### src/rtl/home_status_reporter_pkg.sv
// home_status_reporter_pkg: report bytes, queue default and transmit FSM encodings.
// The PARITY state exists only when HOME_REPORTER_PARITY_EN is defined.
package home_status_reporter_pkg;

    localparam logic [7:0] REPORT_ALERT      = 8'hE1;
    localparam logic [7:0] REPORT_WARNING    = 8'hD1;
    localparam int         REPORT_FIFO_DEPTH = 8;

    typedef enum logic [2:0] {
        ST_IDLE   = 3'd0,
        ST_START  = 3'd1,
        ST_DATA   = 3'd2,
`ifdef HOME_REPORTER_PARITY_EN
        ST_PARITY = 3'd3,
`endif
        ST_STOP   = 3'd4
    } tx_state_t;

    function automatic int cnt_width(input int n);
        return (n > 1) ? $clog2(n) : 1;
    endfunction

endpackage

### src/rtl/home_status_reporter_uart_tx_core.sv
// uart_tx_core: bit-period counter, shift register and frame FSM (8N1, or 8E1 when
// HOME_REPORTER_PARITY_EN is defined); ready is high in IDLE and on the last STOP cycle.
module uart_tx_core
    import home_status_reporter_pkg::*;
#(
    parameter int BIT_CYCLES = 10416
) (
    input  logic       clk,
    input  logic       reset,
    input  logic [7:0] data,
    input  logic       start,
    output logic       ready,
    output logic       tx
);

    localparam int CW = cnt_width(BIT_CYCLES);

    tx_state_t   state, next_state;
    logic [CW-1:0] cnt;
    logic [2:0]  idx;
    logic [7:0]  shreg;
    logic        bit_end, take;
`ifdef HOME_REPORTER_PARITY_EN
    logic        par;
`endif

    assign bit_end = cnt == CW'(BIT_CYCLES - 1);
    assign take    = start & ready;

    always_ff @(posedge clk) begin
        if (reset) begin
            state <= ST_IDLE;
            cnt   <= '0;
            idx   <= '0;
            shreg <= '0;
`ifdef HOME_REPORTER_PARITY_EN
            par   <= 1'b0;
`endif
        end else begin
            state <= next_state;
            cnt   <= (state == ST_IDLE || bit_end) ? '0 : cnt + CW'(1);
            if (take) begin
                shreg <= data;
                idx   <= '0;
`ifdef HOME_REPORTER_PARITY_EN
                par   <= ^data;
`endif
            end else if (state == ST_DATA && bit_end) begin
                shreg <= shreg >> 1;
                idx   <= idx + 3'd1;
            end
        end
    end

    always_comb begin
        next_state = state;
        case (state)
            ST_IDLE:   if (start) next_state = ST_START;
            ST_START:  if (bit_end) next_state = ST_DATA;
`ifdef HOME_REPORTER_PARITY_EN
            ST_DATA:   if (bit_end && idx == 3'd7) next_state = ST_PARITY;
            ST_PARITY: if (bit_end) next_state = ST_STOP;
`else
            ST_DATA:   if (bit_end && idx == 3'd7) next_state = ST_STOP;
`endif
            // Back-to-back frames: a queued byte skips IDLE entirely.
            ST_STOP:   if (bit_end) next_state = start ? ST_START : ST_IDLE;
            default:   next_state = ST_IDLE;
        endcase
    end

    always_comb begin
        ready = state == ST_IDLE || (state == ST_STOP && bit_end);
`ifdef HOME_REPORTER_PARITY_EN
        tx = state == ST_START  ? 1'b0 :
             state == ST_DATA   ? shreg[0] :
             state == ST_PARITY ? par : 1'b1;
`else
        tx = state == ST_START ? 1'b0 :
             state == ST_DATA  ? shreg[0] : 1'b1;
`endif
    end

endmodule

### src/rtl/home_status_reporter.sv
// home_status_reporter: alert/warning edge detectors, priority writer and report FIFO feeding
// uart_tx_core; define HOME_REPORTER_PARITY_EN for 8E1 framing.
module home_status_reporter
    import home_status_reporter_pkg::*;
#(
    parameter int CLOCK_RATE = 100_000_000,
    parameter int BAUD_RATE  = 9600,
    parameter int FIFO_DEPTH = REPORT_FIFO_DEPTH
) (
    input  logic       clk,
    input  logic       reset,
    input  logic       alert_i,
    input  logic       warning_i,
    input  logic       ack_valid_i,
    input  logic [7:0] ack_byte_i,
    output logic       ack_ready_o,
    output logic       tx,
    output logic       busy_o
);

    localparam int AW = $clog2(FIFO_DEPTH);

    logic [7:0] mem [FIFO_DEPTH];
    logic [AW:0] wr_ptr, rd_ptr;
    logic [7:0] wr_data;
    logic alert_q, warning_q, pend_alert, pend_warn;
    logic alert_edge, warning_edge, empty, full, pop, push, can_write, core_ready, frame_active;

    assign alert_edge   = alert_i & ~alert_q;
    assign warning_edge = warning_i & ~warning_q;
    assign empty        = wr_ptr == rd_ptr;
    assign full         = (wr_ptr[AW] != rd_ptr[AW]) && (wr_ptr[AW-1:0] == rd_ptr[AW-1:0]);
    assign pop          = core_ready & ~empty;
    assign can_write    = ~full | pop;
    // Fresh edges count as pending so an ack offered alongside them queues behind the reports.
    assign ack_ready_o  = ~reset & can_write & ~pend_alert & ~pend_warn & ~alert_edge & ~warning_edge;
    assign push         = can_write & (pend_alert | pend_warn | ack_valid_i & ack_ready_o);
    assign wr_data      = pend_alert ? REPORT_ALERT : pend_warn ? REPORT_WARNING : ack_byte_i;
    assign busy_o       = frame_active | ~empty;

    always_ff @(posedge clk) begin
        if (reset) begin
            alert_q      <= alert_i;
            warning_q    <= warning_i;
            pend_alert   <= 1'b0;
            pend_warn    <= 1'b0;
            wr_ptr       <= '0;
            rd_ptr       <= '0;
            frame_active <= 1'b0;
        end else begin
            alert_q      <= alert_i;
            warning_q    <= warning_i;
            pend_alert   <= alert_edge | (pend_alert & ~can_write);
            pend_warn    <= warning_edge | (pend_warn & ~(can_write & ~pend_alert));
            if (push) wr_ptr <= wr_ptr + (AW+1)'(1);
            if (pop) rd_ptr <= rd_ptr + (AW+1)'(1);
            frame_active <= pop | (frame_active & ~core_ready);
        end
    end

    always_ff @(posedge clk) begin
        if (push) mem[wr_ptr[AW-1:0]] <= wr_data;
    end

    uart_tx_core #(
        .BIT_CYCLES(CLOCK_RATE / BAUD_RATE)
    ) u_core (
        .clk  (clk),
        .reset(reset),
        .data (mem[rd_ptr[AW-1:0]]),
        .start(pop),
        .ready(core_ready),
        .tx   (tx)
    );

endmodule

### config.mk
export PLATFORM = ihp-sg13g2
export DESIGN_NAME = home_status_reporter
export DESIGN_NICKNAME = d
export VERILOG_FILES = /design/src/rtl/home_status_reporter_pkg.sv /design/src/rtl/home_status_reporter_uart_tx_core.sv /design/src/rtl/home_status_reporter.sv
export SDC_FILE = /design/constraint.sdc
export NUM_CORES = 1
export LEC_CHECK = 0
export ABC_AREA = 1
export BUFFER_PORTS_ARGS = -buffer_cell sg13g2_buf_2
export CORE_MARGIN = 35
export CORE_UTILIZATION = 40
export CTS_CLUSTER_SIZE = 6
export DETAILED_ROUTE_END_ITERATION = 12
export PLACE_DENSITY = 0.61
export SLEW_MARGIN = 20
export SYNTH_ARGS = -nofsm -noshare
export SYNTH_HDL_FRONTEND = slang
export SYNTH_SLANG_ARGS = --single-unit
### constraint.sdc
create_clock -name clk -period 2 [get_ports clk]
set_input_delay 0.6 -clock clk [delete_from_list [all_inputs] [get_ports clk]]
set_output_delay 0.6 -clock clk [all_outputs]
set_load 0.01 [all_outputs]
==> qor.csv, run 1 <==
stage;metric;value;unit
status;status;complete, but fails checks;
status;violations;max-fanout violations;
place;pre_cts_slack;0.0690;ns
routing;ant_nets;0;
timing;final-max-slew-violation-count;0;
timing;min_period_over_period;92.3;%
critical_path;critPathKind;reg2out;
timing;slew_headroom;85.1;%
critical_path;worstSetupEndpointType;output port;
floorplan;die_x;229;µm
clock_network;cts.path.max_buffers;2;
critical_path;crit_path_max_fanout;3;
logic_synthesis;avgSynthCellArea;14.9;µm²
timing;finalHoldViolations;0;
critical_path;r2r_end;mem[1][1];
critical_path;required;1.40;ns
critical_path;crit_end;ack_ready_o;
routing;postRouteWirelength;19500;µm
place;routabilityCongestion;0.472;
timing;max_freq;542;MHz
routing;wl_per_cell;23.2;µm
timing;min_period;1.85;ns
finish;final_cells;841;
finish;mostFrequentLayoutCell;nand2_1;
timing;drv_fanout;1;
routing;viasPerCell;5.73;
clock_network;cts.clk_slew.worst_paths;0.03;ns
global_route;grt_max_degree;17;
clock_network;clock-sinks;108;
job;cap_viol_max_count;0;
critical_path;r2r_slack;0.22;ns
logic_synthesis;syn_inst;678;
routing;dr.pass1.iters;4;
critical_path;critPathLaunch;u_core.cnt[5];
routing;drtIter0Drc;263;
routing;vias;4818;
logic_synthesis;synth-seq-cells;108;
power_and_ir_drop;power_density;538;nW/µm²
place;dp.final_hpwl;14900;µm
clock_network;cts_hold_buf;0;
timing;setup_tns;0;ns
place;place_inst;815;
finish;layout_common_cells;nand2_1, tiehi, dfrbpq_1, nand4_1, inv_1;
finish;layout-drive-gt1-share;7.85;%
clock_network;cts_root_buf;buf_8;
timing;setup_viol;0;
finish;ff_latch_area;5300;µm²
global_route;grt_pass1_wl;31100;µm
power_and_ir_drop;p_leak;843;nW
finish;nNetsFinal;852;
global_route;grt_antenna_before_repair;0;
timing;tightest_slew;0.374;ns
clock_network;cts_buffers;17;
timing;rsz0062_at_grt;yes;
floorplan;pin_count;16;
global_route;grt_pass1_vias;4987;
clock_network;htree_levels;4;
timing;setup_ws;0.154;ns
place;port-buffer-count;15;
hold_path;hp-class;reg2reg;
clock_network;clock_latency;0.30;ns
critical_path;reg2reg_depth;13;
global_route;grt_use_total;5.08;%
global_route;grt_overflow_total;0;
logic_synthesis;syn_area;10100;µm²
floorplan;nWellTaps;0;
critical_path;rr_startpoint;u_core.cnt[5];
timing;fin_worst_skew;0.0135;ns
power_and_ir_drop;vdd_drop_max;21700;µV
timing;whs;0.289;ns
finish;nFillCells;1461;
finish;area_growth;18.1;%
critical_path;worstPathArrival;1.25;ns
critical_path;worstSetupStartpointType;flop;
finish;num_antenna_cells;0;
hold_path;min_path_cells;2;
clock_network;cts_tree;done;
logic_synthesis;synth_cell_types;29;
floorplan;rows;41;
floorplan;fp.coreArea;24600;µm²
routing;drc;0;
floorplan;die_height;229;µm
logic_synthesis;synth_warnings;1;
floorplan;fp.dieArea;52500;µm²
finish;multi_input_area;4100;µm²
logic_synthesis;ys_seq_area_share;52.3;%
floorplan;start_util;41.1;%
-- worst max-delay path, cell delays in order, from the launching register on --
cell      delay (ns)
dfrbpq_2        0.19
inv_1           0.04
nor2_1          0.06
nor2b_2         0.13
nand4_1         0.16
nand3_1         0.11
nand2_1         0.09
nor2b_1         0.06
buf_2           0.09
-- per-stage QoR --
step                      power [mW]  util [%]  area [µm²]
after floorplan                 4.26         -       10900
after global placement          4.59      45.1       11100
after detailed placement        4.61      45.1       11100
after CTS                       6.45      48.3       11900
after global routing            6.70      48.5       11900
final                           6.42      48.5       11900
-- how the worst min path moves through the flow --
stage / from / endpoint / slack [ns]
2_1_floorplan: u_core.cnt[0] / u_core.cnt[0] / 0.26
3_3_place_gp: u_core.cnt[0] / u_core.cnt[0] / 0.27
3_5_place_dp: u_core.shreg[5] / u_core.shreg[5] / 0.28
4_1_cts: u_core.shreg[5] / u_core.shreg[5] / 0.29
5_1_grt: u_core.shreg[5] / u_core.shreg[5] / 0.30
6_report: u_core.shreg[5] / u_core.shreg[5] / 0.29
-- synth_stat cells, drive strengths merged --
cell    instances  area, µm²
inv            60        330
nor2b          12        123
dfrbpq        108       5290
nand2         154       1140
xor2            1       14.5
and3            1       12.7
nand3          22        200
or2             7       63.5
buf            45        410
and2            1       9.07
nand2b         30        272
a21oi          56        513
o21ai          34        308
nor2           43        319
a22oi           5       54.2
nand4          65        708
nor4            1       10.9
tiehi           1       7.26
xnor2           6       87.1
nor3           26        243
-- layout make-up --
cell class | instances | area share [%]
sequential | 108 | 44.4
timing repair buffer | 80 | 5.48
multi-input combinational | 464 | 34.4
clock buffer | 17 | 6.27
clock inverter | 4 | 0.182
tie | 108 | 6.56
inverter | 60 | 2.78
-- kinds of logic after synthesis --
family | after synthesis | share of synthesized area [%]
compound gates | 95 | 8.66
xor+xnor | 7 | 1.00
buf+inv | 105 | 7.32
flops | 108 | 52.3
other cells | 1 | 0.0717
simple gates | 362 | 30.6
-- per-layer routing --
metal	GRT usage (%)	up-vias	wire, µm
Metal2	12.5	2178	10300
Metal1	-	2553	-
Metal4	0	0	535
Metal3	8.25	87	8620
Metal5	0	-	0
-- sequential cells by signal, indices dropped and copies added (netlist names), named ones only --
register	count
alert_q	1
frame_active	1
mem	64
pend_alert	1
pend_warn	1
rd_ptr	4
u_core.cnt	14
u_core.idx	3
u_core.shreg	8
u_core.state	3
warning_q	1
wr_ptr	4
-- power breakdown --
| part | switching [mW] | internal [mW] | total (mW) |
|---|---|---|---|
| combinational | 0.681 | 0.403 | 1.08 |
| sequential | 0.125 | 3.39 | 3.52 |
| clock | 0.618 | 1.20 | 1.82 |
| total | 1.42 | 5.00 | 6.42 |
-- repair_timing --
| item | CTS | global route |
|---|---|---|
| setup buffers | 2 | 3 |
| pin swaps | 1 | 5 |
| resized for setup | 0 | 11 |
| setup endpoints to repair | 1 | 64 |
Note: power is estimated with default switching activity, not from simulation.
==> run 2, diff against run 1 <==
==> constraint.sdc (replaced) <==
create_clock -name clk -period 2 [get_ports clk]
set_input_delay 0.4 -clock clk [delete_from_list [all_inputs] [get_ports clk]]
set_output_delay 0.4 -clock clk [all_outputs]
set_load 0.01 [all_outputs]
==> run 2 against run 1 <==
Net effect: cell count down 0.12%; combinational power about the same; non-clock buffer count down 1; the flow still finishes with violations (max-fanout violations); setup slack improved by 0.0060 ns; first-iteration DRC count decreased by 25%; clock power is essentially flat; register-to-register slack worse by 0.06 ns; critical path depth is 2 higher; worst hold slack worse by 0.097 ns; design area is 0.68% lower; largest power group unchanged; utilization fell by 0.33 points; sequential power is essentially flat.
==> qor.csv, run 2 (synthesis gave the netlist of run 1 again) <==
stage;metric;value;unit;change
timing;setup_viol;0;;unchanged
finish;layout_common_cells;nand2_1, dfrbpq_1, tiehi, nand4_1, inv_1;;
timing;max_freq;544;MHz;+0.33%
routing;wl_per_cell;22.9;µm;-1.3%
clock_network;cts_buffers;17;;unchanged
timing;tightest_slew;0.344;ns;-0.0301 ns
critical_path;crit_path_max_fanout;7;;+4
floorplan;fp.coreArea;24600;µm²;unchanged
finish;mostFrequentLayoutCell;nand2_1;;
clock_network;clock_latency;0.30;ns;about the same
clock_network;cts.path.max_buffers;2;;unchanged
routing;drtIter0Drc;197;;-25%
global_route;grt_overflow_total;0;;unchanged
critical_path;worstSetupStartpointType;flop;;
routing;drc;0;;unchanged
global_route;grt_max_degree;17;;unchanged
floorplan;nWellTaps;0;;unchanged
place;place_area;11100;µm²;-0.41%
timing;final-max-slew-violation-count;0;;unchanged
routing;vias;4810;;-0.17%
place;routabilityCongestion;0.470;;-0.30%
power_and_ir_drop;vdd_drop_max;26000;µV;+20%
finish;fin_util;48.2;%;-0.33 points
critical_path;critPathLaunch;u_core.cnt[0];;
place;port-buffer-count;15;;unchanged
hold_path;hp-class;in2reg;;
clock_network;htree_levels;4;;unchanged
critical_path;worstSetupEndpointType;flop;;
finish;num_antenna_cells;0;;unchanged
critical_path;crit_path_max_incr_delay;0.21;ns;+0.02 ns
finish;largest_reg_flops;64;;unchanged
routing;viasPerCell;5.73;;about the same
power_and_ir_drop;p_leak;842;nW;-0.13%
timing;slew_headroom;86.3;%;+1.2 points
place;dp.final_hpwl;14800;µm;-1.1%
critical_path;rr_startpoint;u_core.cnt[0];;
floorplan;die_height;229;µm;unchanged
finish;area_growth;17.3;%;
timing;drv_fanout;1;;unchanged
global_route;grt_pass1_vias;4912;;-1.5%
timing;finalHoldViolations;0;;unchanged
routing;ant_nets;0;;unchanged
finish;nNetsFinal;851;;-0.12%
status;violations;max-fanout violations;;
floorplan;fp.dieArea;52500;µm²;unchanged
clock_network;cts_resized;0;;unchanged
critical_path;cpMaxStageDelayCell;dfrbpq_1;;
timing;min_period;1.84;ns;-0.00604 ns
global_route;grt_pass1_wl;30800;µm;-1.0%
clock_network;cts_tree;done;;
floorplan;rows;41;;unchanged
floorplan;pin_count;16;;unchanged
global_route;grt_antenna_before_repair;0;;unchanged
routing;dr.pass1.iters;4;;unchanged
finish;layout-drive-gt1-share;6.19;%;-1.7 points
critical_path;critPathKind;reg2reg;;
clock_network;cts_root_buf;buf_8;;
timing;min_period_over_period;92.0;%;-0.30 points
power_and_ir_drop;power_density;539;nW/µm²;+0.20%
critical_path;critical_path.cell_chain;nand2_2, nor3_2, nand4_1, nand3_1, nand4_1, a21oi_2, buf_1, buf_1, nand4_1, nand2_1;;
clock_network;clock-sinks;108;;unchanged
routing;postRouteWirelength;19200;µm;-1.4%
timing;fin_worst_skew;0.00522;ns;-0.00831 ns
critical_path;worstPathArrival;2.02;ns;+0.77 ns
global_route;grt_use_total;5.06;%;-0.018 points
floorplan;start_util;41.1;%;unchanged
hold_path;hold_path.startpoint;warning_i;;
finish;final_cell_area;11900;µm²;-0.68%
status;status;complete, but fails checks;;
clock_network;cts.clk_slew.worst_paths;0.03;ns;about the same
critical_path;required;2.18;ns;+0.78 ns
job;cap_viol_max_count;0;;unchanged
critical_path;crit_top_cell;nand4_1;;
floorplan;die_x;229;µm;unchanged
==> run 2: cell count changes in the layout (fill, tap and decap cells not counted), sizes merged <==
cell / delta
buf: -1
==> run 2: worst max-delay path, delay by kind of cell, from the launching register on <==
kind / cells / cell delay (ns)
simple gates: 7 / 0.95
buf+inv: 2 / 0.36
flops: 1 / 0.21
compound gates: 1 / 0.20
==> run 2: per-stage QoR <==
| step | cells | setup TNS [ns] | setup slack (ns) | hold slack [ns] | total power [mW] |
|---|---|---|---|---|---|
| 2_1_floorplan | 785 | 0 | 0.586 | 0.258 | 4.26 |
| 3_3_place_gp | 814 | 0 | 0.181 | 0.274 | 4.57 |
| 3_5_place_dp | 814 | 0 | 0.139 | 0.282 | 4.60 |
| 4_1_cts | 835 | 0 | 0.114 | 0.162 | 6.44 |
| 5_1_grt | 840 | -0.00472 | -0.00472 | 0.161 | 6.67 |
| 6_report | 840 | 0 | 0.160 | 0.192 | 6.39 |
==> run 2: path summary, 6_finish.rpt <==
path / end / slack (ns) / depth (start not counted)
setup / recovery: mem[1][3] / 0.16 / 10
hold / removal: warning_q / 0.19 / 1
hold reg to reg: u_core.shreg[5] / 0.29 / 2
setup reg to reg: mem[1][3] / 0.16 / 10
==> run 2: per-layer routing <==
layer / wire, µm / vias up / GRT usage [%] / part of all wire (%)
Metal1: - / 2546 / - / -
Metal2: 10300 / 2159 / 12.6 / 53
Metal3: 8330 / 103 / 8.12 / 43
Metal4: 598 / 2 / 0 / 3.1
Metal5: 16 / - / 0 / 0.083
==> run 2: final cells by class <==
cell class	count	area [µm²]
timing repair buffer	79	608
fill	1480	12800
sequential	108	5290
multi-input combinational	464	4080
inverter	60	330
clock inverter	4	21.8
clock buffer	17	749
tie	108	784
==> run 2: power breakdown <==
part	internal, mW	switching (mW)
Clock	1.20	0.613
Combinational	0.396	0.658
Sequential	3.39	0.130
==> run 2: repair_timing <==
| action | CTS | global route |
|---|---|---|
| hold buffers | 0 | 0 |
| setup buffers | 0 | 5 |
| setup endpoints to repair | 0 | 25 |
==> run 3, diff against run 2 <==
--- a/config.mk
+++ b/config.mk
@@ -7,6 +7,7 @@
 export LEC_CHECK = 0
 export ABC_AREA = 1
 export BUFFER_PORTS_ARGS = -buffer_cell sg13g2_buf_2
+export CAP_MARGIN = 0
 export CORE_MARGIN = 35
 export CORE_UTILIZATION = 40
 export CTS_CLUSTER_SIZE = 6
@@ -15,4 +16,5 @@
 export SLEW_MARGIN = 20
 export SYNTH_ARGS = -nofsm -noshare
 export SYNTH_HDL_FRONTEND = slang
+export SYNTH_HIERARCHICAL = 1
 export SYNTH_SLANG_ARGS = --single-unit
==> constraint.sdc (replaced) <==
create_clock -name clk -period 2 [get_ports clk]
set_input_delay 0.2 -clock clk [delete_from_list [all_inputs] [get_ports clk]]
set_output_delay 0.2 -clock clk [all_outputs]
set_load 0.01 [all_outputs]
==> run 3 against run 2 <==
Net effect: the flow still finishes with violations (max-fanout violations); cell count shrank 2.9%; clock skew grew 0.0016 ns; critical endpoint unchanged; register-to-register slack gained 0.06 ns; non-clock buffer count shrank 18; routed wire length shrank 14%; fmax grew 3.1%; die area is essentially flat; synthesized area is essentially flat; via count shrank 8.6%; synthesized cell count shrank 1.5%; utilization shrank 0.66 points.
==> qor.csv, run 3 <==
stage;metric;value;unit;change
status;status;complete, but fails checks;;
status;violations;max-fanout violations;;
job;cap_viol_max_count;0;;unchanged
timing;final-max-slew-violation-count;0;;unchanged
global_route;grt_pass1_vias;4401;;-10%
critical_path;r2r_end;mem[1][3];;
timing;setup_ws;0.215;ns;+0.0552 ns
timing;max_freq;560;MHz;+3.1%
finish;layout-drive-gt1-share;8.09;%;+1.9 points
finish;num_antenna_cells;0;;unchanged
critical_path;crit_path_max_fanout;8;;+1
clock_network;cts_tree;done;;
floorplan;fp.dieArea;52400;µm²;about the same
floorplan;die_height;229;µm;about the same
logic_synthesis;synth_xor_area_share;1.29;%;+0.29 points
critical_path;required;2.18;ns;about the same
timing;tightest_slew;0.469;ns;+0.125 ns
logic_synthesis;synth_cell_types;30;;+3.4%
timing;setup_tns;0;ns;unchanged
logic_synthesis;syn_area;10100;µm²;about the same
global_route;grt_antenna_before_repair;0;;unchanged
logic_synthesis;synth-seq-cells;108;;unchanged
finish;largest_reg_flops;64;;unchanged
floorplan;start_util;41.1;%;about the same
finish;area_growth;15.8;%;
timing;slew_headroom;81.3;%;-5.0 points
hold_path;hp-class;in2reg;;
logic_synthesis;synth.most_common_cell;dfrbpq_1;;
timing;setup_viol;0;;unchanged
routing;drtIter0Drc;212;;+7.6%
clock_network;clock_latency;0.30;ns;about the same
global_route;grt_overflow_total;0;;unchanged
routing;route.metal3.wl;7270;µm;-13%
critical_path;reg2reg_depth;13;;+3
place;port-buffer-count;15;;unchanged
timing;finalHoldViolations;0;;unchanged
floorplan;nWellTaps;0;;unchanged
floorplan;fp.coreArea;24600;µm²;unchanged
critical_path;worstSetupStartpointType;flop;;
routing;postRouteWirelength;16600;µm;-14%
critical_path;critPathKind;reg2reg;;
power_and_ir_drop;p_leak;857;nW;+1.7%
hold_path;holdPathEnd;u_core/state[0];;
logic_synthesis;yosysTopAreaCell;dfrbpq_1;;
clock_network;clock-sinks;108;;unchanged
logic_synthesis;syn_inst;668;;-1.5%
place;routabilityCongestion;0.484;;+3.0%
clock_network;cts.path.max_buffers;2;;unchanged
logic_synthesis;synth_top_area_share;52.3;%;about the same
global_route;grt_use_total;4.39;%;-0.66 points
place;place_area;10900;µm²;-1.5%
finish;layout_common_cells;dfrbpq_1, tiehi, inv_1, nand2_1, a21oi_1;;
logic_synthesis;ys.flop_type;dfrbpq_1;;
critical_path;worstSetupEndpointType;flop;;
clock_network;cts_buffers;17;;unchanged
hold_path;min_path_cells;2;;+1
routing;ant_nets;0;;unchanged
floorplan;rows;41;;unchanged
logic_synthesis;avgSynthCellArea;15.1;µm²;+1.4%
critical_path;r2r_slack;0.22;ns;+0.06 ns
logic_synthesis;synth.top_cells.by_count;dfrbpq_1, inv_1, nand2_1;;
timing;drv_fanout;1;;unchanged
critical_path;rr_startpoint;u_core/cnt[7];;
routing;viasPerCell;5.39;;-5.9%
power_and_ir_drop;vdd_drop_max;5670;µV;-78%
finish;nFillCells;1490;;+0.68%
routing;dr.pass1.iters;4;;unchanged
floorplan;pin_count;16;;unchanged
critical_path;worstPathArrival;1.96;ns;-0.06 ns
routing;drc;0;;unchanged
timing;whs;0.0943;ns;-0.0979 ns
logic_synthesis;yosys-top-cells-area;dfrbpq_1, a21oi_1, nand2_1;;
finish;nNetsFinal;827;;-2.8%
logic_synthesis;synth_warnings;4;;+3
timing;min_period;1.78;ns;-0.0552 ns
routing;vias;4397;;-8.6%
global_route;grt_max_degree;17;;unchanged
routing;wl_per_cell;20.4;µm;-11%
routing;dr_wl_metal4;349;µm;-42%
power_and_ir_drop;power_density;553;nW/µm²;+2.7%
timing;min_period_over_period;89.2;%;-2.8 points
logic_synthesis;synth.area.mux_share;1.44;%;+1.4 points
logic_synthesis;synth_comb_area_leader;simple AND/OR/NAND/NOR gates;;
logic_synthesis;synth_compound_area_share;14.2;%;+5.6 points
floorplan;die_x;229;µm;about the same
routing;wl_metal2;8990;µm;-12%
finish;final_cell_area;11700;µm²;-1.4%
timing;rsz0062_at_grt;no;;
power_and_ir_drop;p_total;6.47;mW;+1.3%
timing;fin_worst_skew;0.00678;ns;+0.00156 ns
place;dp.final_hpwl;12900;µm;-13%
place;pre_cts_slack;0.155;ns;+0.0162 ns
clock_network;cts_root_buf;buf_8;;
clock_network;cts.clk_slew.worst_paths;0.03;ns;about the same
logic_synthesis;synthSimpleGateAreaFrac;21.0;%;-9.6 points
logic_synthesis;ys_seq_area_share;52.3;%;about the same
global_route;grt_pass1_wl;26800;µm;-13%
clock_network;htree_levels;4;;unchanged
hold_path;hold_path.startpoint;reset;;
==> run 3: layout make-up <==
type / count / area (µm²) / area share (%)
clock inverter: 4 / 21.8 / 0.186
inverter: 92 / 506 / 4.33
timing repair buffer: 61 / 506 / 4.33
tie: 108 / 784 / 6.70
clock buffer: 17 / 749 / 6.40
sequential: 108 / 5290 / 45.2
multi-input combinational: 426 / 3840 / 32.8
==> run 3: cell families after synthesis <==
| group | count (synthesis) |
|---|---|
| simple gates | 255 |
| compound gates | 154 |
| buf+inv | 132 |
| flops | 108 |
| xor+xnor | 9 |
| mux | 8 |
| other cells | 2 |
==> run 3: routing by layer <==
metal	GRT usage (%)	up-vias	part of all wire [%]
Metal5	0	-	0
Metal4	0.0580	0	2.1
Metal1	-	2416	-
Metal3	7.15	67	44
Metal2	10.7	1914	54
==> run 3: critical path, stage by stage (launching register included) <==
cell,delay (ns)
dfrbpq_1,0.20
nand2_1,0.06
nor3_1,0.09
nand2_1,0.06
nor2_1,0.08
nand2_2,0.09
a21oi_1,0.14
nor2_1,0.08
nor2b_2,0.11
nor2_2,0.15
buf_1,0.19
buf_1,0.19
nand4_1,0.14
nand2_1,0.07
==> run 3: power by group <==
group	internal [mW]	switching (mW)
Clock	1.20	0.613
Combinational	0.441	0.730
Sequential	3.36	0.126
Total	5.00	1.47
==> run 3: what timing repair did <==
item	4_1_cts	5_1_grt
hold buffers	2	0
hold endpoints to repair	2	0
resized for setup	0	2
setup endpoints to repair	0	20
setup buffers	0	0
==> run 3: how the worst max path moves through the flow <==
stage	endpoint	slack (ns)	start
after global routing	mem[5][6]	0.02	u_core/cnt[7]
after detailed placement	mem[1][3]	0.15	u_core/cnt[0]
after global placement	u_core/shreg[1]	0.21	u_core/cnt[7]
after CTS	mem[1][3]	0.14	u_core/cnt[0]
final	mem[1][3]	0.22	u_core/cnt[7]
after floorplan	mem[1][0]	0.57	u_core/cnt[7]
==> run 3: per-stage QoR <==
stage,std cells,util [%]
6_report,816,47.5
4_1_cts,816,47.5
2_1_floorplan,774,-
5_1_grt,816,47.5
3_3_place_gp,793,44.2
3_5_place_dp,793,44.2
